File: src/rtl/spartan_arbiter.sv
// Four-master, one-slave Spartan bus arbiter: round-robin, locked for a full
// request packet plus its matching response packet, one transaction in flight.
module spartan_arbiter #(
  parameter int BWIDTH = 64
) (
  input  logic                    CLK,
  input  logic                    RST,
  input  logic [4*(BWIDTH+2)-1:0] SpMBUS_M,
  input  logic [3:0]              SpMVLD_M,
  output logic [3:0]              SpMRDY_M,
  output logic [BWIDTH+1:0]       SpSBUS_M,
  output logic [3:0]              SpSVLD_M,
  input  logic [3:0]              SpSRDY_M,
  output logic [BWIDTH+1:0]       SpMBUS_S,
  output logic                    SpMVLD_S,
  input  logic                    SpMRDY_S,
  input  logic [BWIDTH+1:0]       SpSBUS_S,
  input  logic                    SpSVLD_S,
  output logic                    SpSRDY_S,
  output logic [3:0]              GNT
);

  localparam int BW = BWIDTH + 2;

  typedef enum logic [1:0] {
    S_IDLE = 2'd0,
    S_REQ  = 2'd1,
    S_RSP  = 2'd2
  } state_t;

  state_t     r_state;
  state_t     w_state_next;
  logic [3:0] r_gnt;
  logic [3:0] w_gnt_next;
  logic [1:0] r_last;
  logic [1:0] w_last_next;

  logic [3:0]    w_rot_req;
  logic [1:0]    w_rot_idx;
  logic          w_any_req;
  logic [1:0]    w_winner;
  logic [BW-1:0] w_req_slice [4];
  logic [BW-1:0] w_req_beat;
  logic          w_in_req;
  logic          w_in_rsp;
  logic          w_mvld_g;
  logic          w_srdy_g;
  logic          w_req_xfer;
  logic          w_rsp_xfer;

  assign w_in_req = (r_state == S_REQ);
  assign w_in_rsp = (r_state == S_RSP);

  // Requests rotated so bit 0 is the master just after the previous winner.
  genvar gi;
  generate
    for (gi = 0; gi < 4; gi++) begin : g_master
      assign w_rot_req[gi]   = SpMVLD_M[r_last + 2'(gi + 1)];
      assign w_req_slice[gi] = SpMBUS_M[gi*BW +: BW] & {BW{r_gnt[gi]}};
      assign SpMRDY_M[gi]    = w_in_req & r_gnt[gi] & SpMRDY_S;
      assign SpSVLD_M[gi]    = w_in_rsp & r_gnt[gi] & SpSVLD_S;
    end
  endgenerate

  assign w_any_req = |w_rot_req;

  always_comb begin
    w_rot_idx = 2'd3;
    if (w_rot_req[0])      w_rot_idx = 2'd0;
    else if (w_rot_req[1]) w_rot_idx = 2'd1;
    else if (w_rot_req[2]) w_rot_idx = 2'd2;
  end

  assign w_winner = r_last + 2'd1 + w_rot_idx;

  // Grant is one-hot, so an AND-OR mux selects the owner's request beat.
  always_comb begin
    w_req_beat = '0;
    for (int i = 0; i < 4; i++) begin
      w_req_beat = w_req_beat | w_req_slice[i];
    end
  end

  assign w_mvld_g   = |(SpMVLD_M & r_gnt);
  assign w_srdy_g   = |(SpSRDY_M & r_gnt);
  assign w_req_xfer = w_in_req & w_mvld_g & SpMRDY_S;
  assign w_rsp_xfer = w_in_rsp & SpSVLD_S & w_srdy_g;

  always_ff @(posedge CLK) begin
    if (RST) begin
      r_state <= S_IDLE;
      r_gnt   <= 4'b0000;
      r_last  <= 2'd3;
    end else begin
      r_state <= w_state_next;
      r_gnt   <= w_gnt_next;
      r_last  <= w_last_next;
    end
  end

  always_comb begin
    w_state_next = r_state;
    w_gnt_next   = r_gnt;
    w_last_next  = r_last;
    case (r_state)
      S_IDLE: begin
        if (w_any_req) begin
          w_state_next = S_REQ;
          w_gnt_next   = 4'b0001 << w_winner;
          w_last_next  = w_winner;
        end
      end
      S_REQ: begin
        if (w_req_xfer && w_req_beat[BW-1]) begin
          w_state_next = S_RSP;
        end
      end
      S_RSP: begin
        if (w_rsp_xfer && SpSBUS_S[BW-1]) begin
          w_state_next = S_IDLE;
          w_gnt_next   = 4'b0000;
        end
      end
      default: begin
        w_state_next = S_IDLE;
        w_gnt_next   = 4'b0000;
      end
    endcase
  end

  // Slave responses outside RSP see SpSRDY_S=0 and simply wait.
  assign SpMBUS_S = w_in_req ? w_req_beat : '0;
  assign SpMVLD_S = w_in_req & w_mvld_g;
  assign SpSBUS_M = w_in_rsp ? SpSBUS_S : '0;
  assign SpSRDY_S = w_in_rsp & w_srdy_g;
  assign GNT      = r_gnt;

endmodule

File: config.mk
export PLATFORM = ihp-sg13g2
export DESIGN_NAME = spartan_arbiter
export DESIGN_NICKNAME = d
export VERILOG_FILES = /design/src/rtl/spartan_arbiter.sv
export SDC_FILE = /design/constraint.sdc
export NUM_CORES = 1
export LEC_CHECK = 0
export CAP_MARGIN = 5
export CORE_AREA = 18 18 149 152
export DETAILED_ROUTE_END_ITERATION = 8
export DIE_AREA = 0 0 167 170
export DONT_BUFFER_PORTS = 1
export PLACE_DENSITY = 0.46
export SYNTH_ARGS = -nofsm -noshare
export SYNTH_HDL_FRONTEND = slang
export SYNTH_SLANG_ARGS = --single-unit
File: constraint.sdc
create_clock -name CLK -period 1.2 [get_ports CLK]
set_input_delay 0.12 -clock CLK [delete_from_list [all_inputs] [get_ports CLK]]
set_output_delay 0.12 -clock CLK [all_outputs]
set_load 0.01 [all_outputs]
==> impl_metrics.ini, run 1 <==
[global_routing]
grt_overflow = 0
metal4_usage = 0.0203
metal3_usage = 0.184
antenna_found_initial = 0
use_metal2 = 0.249
grt_pass1_vias = 3604
grt_most_used_layer = Metal2
grt_max_degree = 9
grt_pass1_wl_um = 34100
grtUsageTotal = 0.111

[final_layout]
layoutNonFillerInstCount = 477
fin_util = 0.376
drive_above_1_share = 0.291
antenna_cells = 0
area_delta_synth_final_pct = 43.7
final_nets = 821

[setup_path]
worstPathCellList = buf_8 -> buf_16 -> buf_16 -> buf_16 -> buf_1 -> a22oi_1 -> a21oi_1
cpPeakStageDelay_ns = 0.21
critPathArrivalTime_ns = 1.07
path_delay_family = buffers and inverters
cp_slowest_cell = a21oi_1
crit_top_cell = buf_16
crit_fanout = 8
end_kind = output pin
cp.required_ns = 1.08
worst-path-buf-inv = 5
cp-start-kind = flip-flop
worstSetupPathType = flip-flop to output pin

[yosys]
syn_area_um2 = 4520
ys_chip_area_um2 = 4520
ys_warn_count = 1
ys_types = 29
syn_area_per_cell_um2 = 11.2
synth_top_cell_by_area = a22oi_1
synth.top_cell.area_share = 0.334
synth-seq-area-share = 0.0868
syn_inst = 403
ys_seq_elements = 8
synthTopCellsByArea = a22oi_1 (33%), and2_1 (15%), a21oi_1 (14%)

[power_and_ir_drop]
p_seq_frac = 0.214
power.share.clock = 0.082
p_sw_uw = 761
p_leak_uw = 0.742
sw_frac_of_total = 0.392
ir_drop_uv = 2640
p_total_uw = 1940
combPwrFrac = 0.705
p_int_uw = 1180
powerDensity_nw_per_um2 = 299

[drt]
via_count = 3986
antenna_left = 0
via_per_inst = 8.36
firstDrtPassIters = 5
wire_per_inst_um = 54.6
drt_iter0_markers = 463
drc = 0
routed_wl_um = 26000

[floorplan]
tap-cell-count = 0
coreArea_um2 = 17300
die_h_um = 170
rows = 35
boundaryPins = 488
fp.dieArea_um2 = 28400
die_w_um = 167
start_util = 0.262

[sta]
worst_slew_pin_slew_ns = 0.225
setup_viol = 0
finalClockSkew_ns = 0.00479
setup-tns-final_ns = 0
drv_slew = 0
finalCriticalPeriod_ns = 1.19
grt_setup_unrepaired = yes
maxSlewHeadroom = 0.910
whs_ns = 0.00978
max_freq_mhz = 837
drv_fanout = 0
hold_viol = 0
period_share = 0.996

[clock_tree]
clk_latency_ns = 0.17
clockRootBuffer = buf_4
cts_buffer_depth = 2
cts_buffers = 3
cts_sinks = 8
htree_levels = 1
clkTransAtPathRegs_ns = 0.04
cts_tree = built

[placed_design]
dp.cells = 424
gp_congestion = 0.891
hpwl_um = 22200
port_buffers = 0

[status]
status = finished clean

[run]
maxCapViolations = 0

[worst_hold_path]
hold_path_class = primary input to flip-flop
routing by layer:
layer   wire [µm]  part of all wire  vias up
Metal2      11100              0.43     1974
Metal5         12           0.00046        -
Metal1          -                 -     1700
Metal4       2270             0.087        6
Metal3      12600              0.48      306
placed cells by master (no fill, tap or decap), types with 5 or more instances in the layout:
| master | n |
|---|---|
| tiehi | 8 |
| and2_1 | 65 |
| a21o_1 | 6 |
| nand3_1 | 8 |
| buf_16 | 30 |
| and2_2 | 13 |
| a21oi_1 | 22 |
| buf_1 | 57 |
| nand2b_1 | 5 |
| dfrbpq_2 | 6 |
| a22oi_1 | 139 |
| buf_4 | 7 |
| buf_8 | 13 |
| buf_2 | 15 |
| a21oi_2 | 47 |
| o21ai_1 | 5 |
area by class of cell:
class                   count  area [µm²]
tie cells                   8        58.1
repair buffers            120        2290
clock buffers               3        43.5
multi-input cells         336        3690
flip-flops and latches      8         403
inverters                   2        10.9
fillers                  1102       10800
registers in the layout, summed over array words and instances, names as in the netlist:
register	flops
GNT	4
r_last	2
r_state	2
synth_stat cells:
cell and n:
a21oi_2 1, buf_8 10, a21o_1 6, a21oi_1 68, nor2b_1 2, nand2b_1 6, buf_1 22, nor3_1 1
tiehi 1, and2_1 77, and3_1 3, or2_2 1, nand2_1 3, buf_2 18, a22oi_1 139, o21ai_1 5
inv_1 2, buf_16 2, nor4_2 3, or4_1 3, dfrbpq_1 8, a221oi_1 1, nor2_2 1, nand3b_1 3
buf_4 4, or2_1 1, nor2_1 3, and2_2 1, nand3_1 8
logic make-up (layout without fill, tap and decap cells):
| kind of cell | count (synthesis) | after routing | synth area share |
|---|---|---|---|
| AOI/OAI and AO/OA | 220 | 220 | 0.504 |
| and+or+nand+nor | 116 | 116 | 0.249 |
| DFF | 8 | 8 | 0.0868 |
| buffers and inverters | 58 | 125 | 0.159 |
| other | 1 | 8 | 0.00161 |
what timing repair did:
action,4_1_cts,5_1_grt
endpoints found under the setup margin,85,109
endpoints found under the hold margin,0,1
hold buffers,0,1
setup buffers,34,22
gates resized for setup,91,43
pin swaps,15,16
through the flow:
stage          setup slack, ns  cell area [µm²]
3_5_place_dp           -0.0181             5190
2_1_floorplan            0.330             4570
3_3_place_gp            0.0238             5190
4_1_cts                -0.0574             6150
6_report               0.00501             6500
5_1_grt                -0.0318             6500
path summary, 6_finish.rpt:
| path | startpoint | slack, ns | endpoint | depth (start not counted) |
|---|---|---|---|---|
| setup / recovery | GNT[2] | 0.005 | SpMBUS_S[38] | 7 |
| hold / removal | RST | 0.01 | r_state[0] | 1 |
| setup reg to reg | GNT[1] | 0.10 | r_state[0] | 7 |
| hold reg to reg | r_last[0] | 0.39 | r_last[0] | 2 |
worst reg2reg max path, stage by stage (launching register included):
cell and delay (ns):
dfrbpq_2 0.20, buf_1 0.11, buf_8 0.10, a22oi_1 0.12, a221oi_1 0.21, buf_1 0.11
and2_1 0.09, nor4_2 0.04
power by group through the flow:
| stage | sequential (µW) | combinational, µW | clock (µW) |
|---|---|---|---|
| final | 415 | 1370 | 158 |
| after global placement | 417 | 974 | 0 |
| after CTS | 415 | 1230 | 165 |
| after detailed placement | 418 | 987 | 0 |
| after floorplan | 408 | 620 | 0 |
| after global routing | 417 | 1450 | 183 |
Power figures use the tool's default switching activity.
==> inputs of run 2 (changes only) <==
- clock period: 1.2 -> 1.39 ns (I/O delays scaled with it)
==> impl_metrics.ini, run 2 (synthesis gave the netlist of run 1 again) <==
[status]
status = finished clean

[final_layout]
layout_commonest_cell = a22oi_1
drive_above_1_share = 0.194
largest_register_ffs = 4
regArea_um2 = 403
area_delta_synth_final_pct = 19.5
final_nets = 782
multi_input_area_um2 = 3500
final_area_um2 = 5400
most-common-layout-cells = a22oi_1 (139), and2_1 (75), a21oi_1 (51), buf_1 (32), buf_8 (30)
fin_util = 0.313
antenna_cells = 0
fillers = 1179

[drt]
via_count = 3749
firstDrtPassIters = 5
antenna_left = 0
routed_wl_um = 25000
wire_per_inst_um = 57.1
drc = 0
drt_iter0_markers = 330
via_per_inst = 8.56

[clock_tree]
cts_buffers = 3
postCtsHoldBufs = 0
clockRootBuffer = buf_4
cts_tree = built
cts_buffer_depth = 2
clkTransAtPathRegs_ns = 0.04
clk_latency_ns = 0.17
htree_levels = 1
cts_sinks = 8

[power_and_ir_drop]
powerDensity_nw_per_um2 = 266
p_sw_uw = 589
power.share.clock = 0.100
combPwrFrac = 0.648
ir_drop_uv = 2780
p_leak_uw = 0.780
sw_frac_of_total = 0.409
p_seq_frac = 0.252
p_int_uw = 849

[sta]
finalClockSkew_ns = 0.00141
period_share = 0.964
max_freq_mhz = 746
finalCriticalPeriod_ns = 1.34
maxSlewHeadroom = 0.907
drv_fanout = 0
setup_viol = 0
drv_slew = 0
hold_viol = 0
worst_slew_pin_slew_ns = 0.232

[setup_path]
worstReg2RegStart = GNT[2]
r2r_cells = 6
cp-start-kind = flip-flop
crit_fanout = 8
worstSetupPathType = flip-flop to output pin
r2r_end = r_state[0]
cp.required_ns = 1.25
rrSetupSlack_ns = 0.17
cpPeakStageDelay_ns = 0.22
critPathArrivalTime_ns = 1.20
cp_slowest_cell = dfrbpq_2
worstPathCellList = buf_8 -> buf_8 -> buf_8 -> buf_8 -> buf_8 -> buf_8 -> buf_8 -> a22oi_1 -> a21oi_2
crit_top_cell = buf_8
end_kind = output pin

[floorplan]
tap-cell-count = 0
fp.dieArea_um2 = 28400
start_util = 0.262
rows = 35
die_h_um = 170
coreArea_um2 = 17300
boundaryPins = 488
die_w_um = 167

[placed_design]
gp_congestion = 0.891
port_buffers = 0
hpwl_um = 22200
placed_cell_area_um2 = 4880

[worst_hold_path]
min_from = RST
whs_path_depth = 1
hold_path_class = primary input to flip-flop
hold_end = r_state[1]

[global_routing]
grt_max_degree = 9
grt_pass1_vias = 3479
grt_pass1_wl_um = 33400
antenna_found_initial = 0
grt_overflow = 0
grtUsageTotal = 0.108

[run]
maxCapViolations = 0
run 2: how the worst max path moves through the flow:
stage / startpoint / endpoint / slack [ns] / depth (start not counted)
floorplan: GNT[0] / SpMBUS_S[47] / 0.51 / 5
global placement: GNT[2] / SpMBUS_S[63] / 0.05 / 9
detailed placement: GNT[2] / SpMBUS_S[61] / 0.007 / 9
CTS: r_state[0] / SpMBUS_S[52] / -0.002 / 8
global route: GNT[1] / SpMBUS_S[55] / -0.002 / 10
finish: GNT[0] / SpMBUS_S[60] / 0.05 / 9
run 2: stage by stage:
stage	instances	power, µW	setup TNS, ns	setup WS, ns	hold slack (ns)
after floorplan	410	888	0	0.506	0.294
after global placement	418	1140	0	0.0518	0.202
after detailed placement	418	1150	0	0.00654	0.201
after CTS	423	1320	-0.00314	-0.00199	0.0254
after global routing	438	1520	-0.00186	-0.00186	0.0200
final	438	1440	0	0.0503	0.0193
run 2: power groups by stage:
stage	combinational (µW)	clock, µW	sequential [µW]
detailed placement	781	0	366
global route	997	155	365
global placement	770	0	365
finish	931	144	363
floorplan	535	0	352
CTS	814	144	365
run 2: cell type report:
type,instances,share of cell area
clock buffers,3,0.00806
multi-input cells,336,0.649
tie cells,8,0.0107
flip-flops and latches,8,0.0746
repair buffers,81,0.256
inverters,2,0.00202
run 2: what timing repair did:
action,in CTS,in global routing
endpoints found under the setup margin,51,49
setup buffers,2,15
hold endpoints to repair,0,0
gates resized for setup,27,26
pin swaps,3,6
run 2: critical path, delay by kind of cell, from the launching register on:
family	cells	cell delay [ns]
AO/OA/AOI/OAI	2	0.22
buffers and inverters	7	0.58
flip-flops	1	0.22
run 2: per-layer routing:
metal,global-route usage,up-vias,routed length [µm]
Metal1,-,1620,-
Metal2,0.247,1859,10600
Metal3,0.181,266,12500
Metal4,0.0136,4,1900
Metal5,0,-,13
==> inputs of run 3 (changes only) <==
- GPL_TIMING_DRIVEN: default -> 0
==> impl_metrics.ini, run 3 (synthesis gave the netlist of run 1 again) <==
[final_layout]
layout_commonest_cell = a22oi_1
antenna_cells = 0
fin_util = 0.302
drive_above_1_share = 0.216
most-common-layout-cells = a22oi_1 (139), and2_1 (72), buf_1 (48), a21oi_1 (42), a21oi_2 (27)
layoutNonFillerInstCount = 458
final_nets = 802
area_delta_synth_final_pct = 15.4
largest_register_ffs = 4

[clock_tree]
clkTransAtPathRegs_ns = 0.04
htree_levels = 1
postCtsHoldBufs = 0
clk_latency_ns = 0.17
cts_tree = built
cts_buffers = 3
cts_sinks = 8
cts_buffer_depth = 2
clockRootBuffer = buf_4

[setup_path]
endpoint = SpMBUS_S[49]
rrSetupSlack_ns = 0.40
crit_fanout = 8
worstSetupPathType = flip-flop to output pin
cp-start-kind = flip-flop
r2r_cells = 5
cp-startpoint = GNT[2]
critPathArrivalTime_ns = 1.17
end_kind = output pin
r2r_end = r_state[0]
cp.required_ns = 1.25
worstReg2RegStart = GNT[1]

[status]
status = finished clean

[drt]
drt_iter0_markers = 366
via_per_inst = 8.37
routed_wl_um = 26600
drc = 0
wire_per_inst_um = 58.1
via_count = 3832
antenna_left = 0
firstDrtPassIters = 4

[floorplan]
rows = 35
coreArea_um2 = 17300
tap-cell-count = 0
boundaryPins = 488
fp.dieArea_um2 = 28400
start_util = 0.262
die_h_um = 170
die_w_um = 167

[sta]
finalCriticalPeriod_ns = 1.31
finalClockSkew_ns = 0.00523
drv_slew = 0
max_freq_mhz = 762
whs_ns = 0.167
drv_fanout = 0
worst_slew_pin_slew_ns = 0.217
hold_viol = 0
period_share = 0.944
setup_viol = 0
setup-tns-final_ns = 0
maxSlewHeadroom = 0.913

[placed_design]
gp_congestion = 0.905
dp.cells = 444
hpwl_um = 24100
port_buffers = 0

[global_routing]
grt_overflow = 0
grtUsageTotal = 0.117
grt_pass1_vias = 3660
grt_max_degree = 11
antenna_found_initial = 0
grt_pass1_wl_um = 35600

[power_and_ir_drop]
powerDensity_nw_per_um2 = 256
ir_drop_uv = 6680
p_leak_uw = 0.779

[worst_hold_path]
hold_path_class = primary input to flip-flop

[run]
maxCapViolations = 0
run 3: per-stage QoR:
step | setup slack (ns) | total power [µW] | area [µm²]
floorplan | 0.506 | 888 | 4570
global placement | 0.261 | 1060 | 4570
detailed placement | -0.0719 | 1120 | 4820
CTS | -0.00838 | 1290 | 5000
global route | -0.000282 | 1430 | 5220
finish | 0.0776 | 1330 | 5220
run 3: report_power, final:
| group | total (µW) | internal (µW) | switching, µW |
|---|---|---|---|
| combinational | 842 | 317 | 524 |
| clock | 135 | 78.9 | 55.0 |
| sequential | 357 | 341 | 16.4 |
| total | 1330 | 737 | 596 |
run 3: final cells by class:
cell class	count	area [µm²]
clock buffer	3	43.5
tie	8	58.1
multi-input combinational	336	3560
fill	1198	12100
sequential	8	399
buffer	56	708
timing repair buffer	45	441
inverter	2	10.9
run 3: per-layer routing:
metal / track usage / vias to the layer above / wire [µm]
Metal1: - / 1661 / -
Metal2: 0.269 / 1902 / 11300
Metal3: 0.198 / 267 / 13400
Metal4: 0.0116 / 2 / 1960
Metal5: 0 / - / 9
run 3: worst min-delay path by stage:
stage,startpoint,endpoint,cells after the start
CTS,RST,r_state[1],2
detailed placement,r_state[1],r_state[0],2
floorplan,RST,r_state[1],2
global placement,r_state[1],r_state[0],2
finish,RST,r_state[1],2
global route,RST,r_state[1],2
run 3: worst max-delay path, stage by stage, from the launching register on:
cell and delay (ns):
dfrbpq_2 0.21, buf_8 0.09, buf_4 0.10, buf_4 0.13
buf_2 0.10, buf_2 0.13, a22oi_1 0.11, a21oi_2 0.13
run 3: repair_timing:
item / CTS / global route
pin swaps: 0 / 2
resized for setup: 37 / 32
cloned: 0 / 0
endpoints found under the setup margin: 36 / 42
setup buffers: 0 / 3
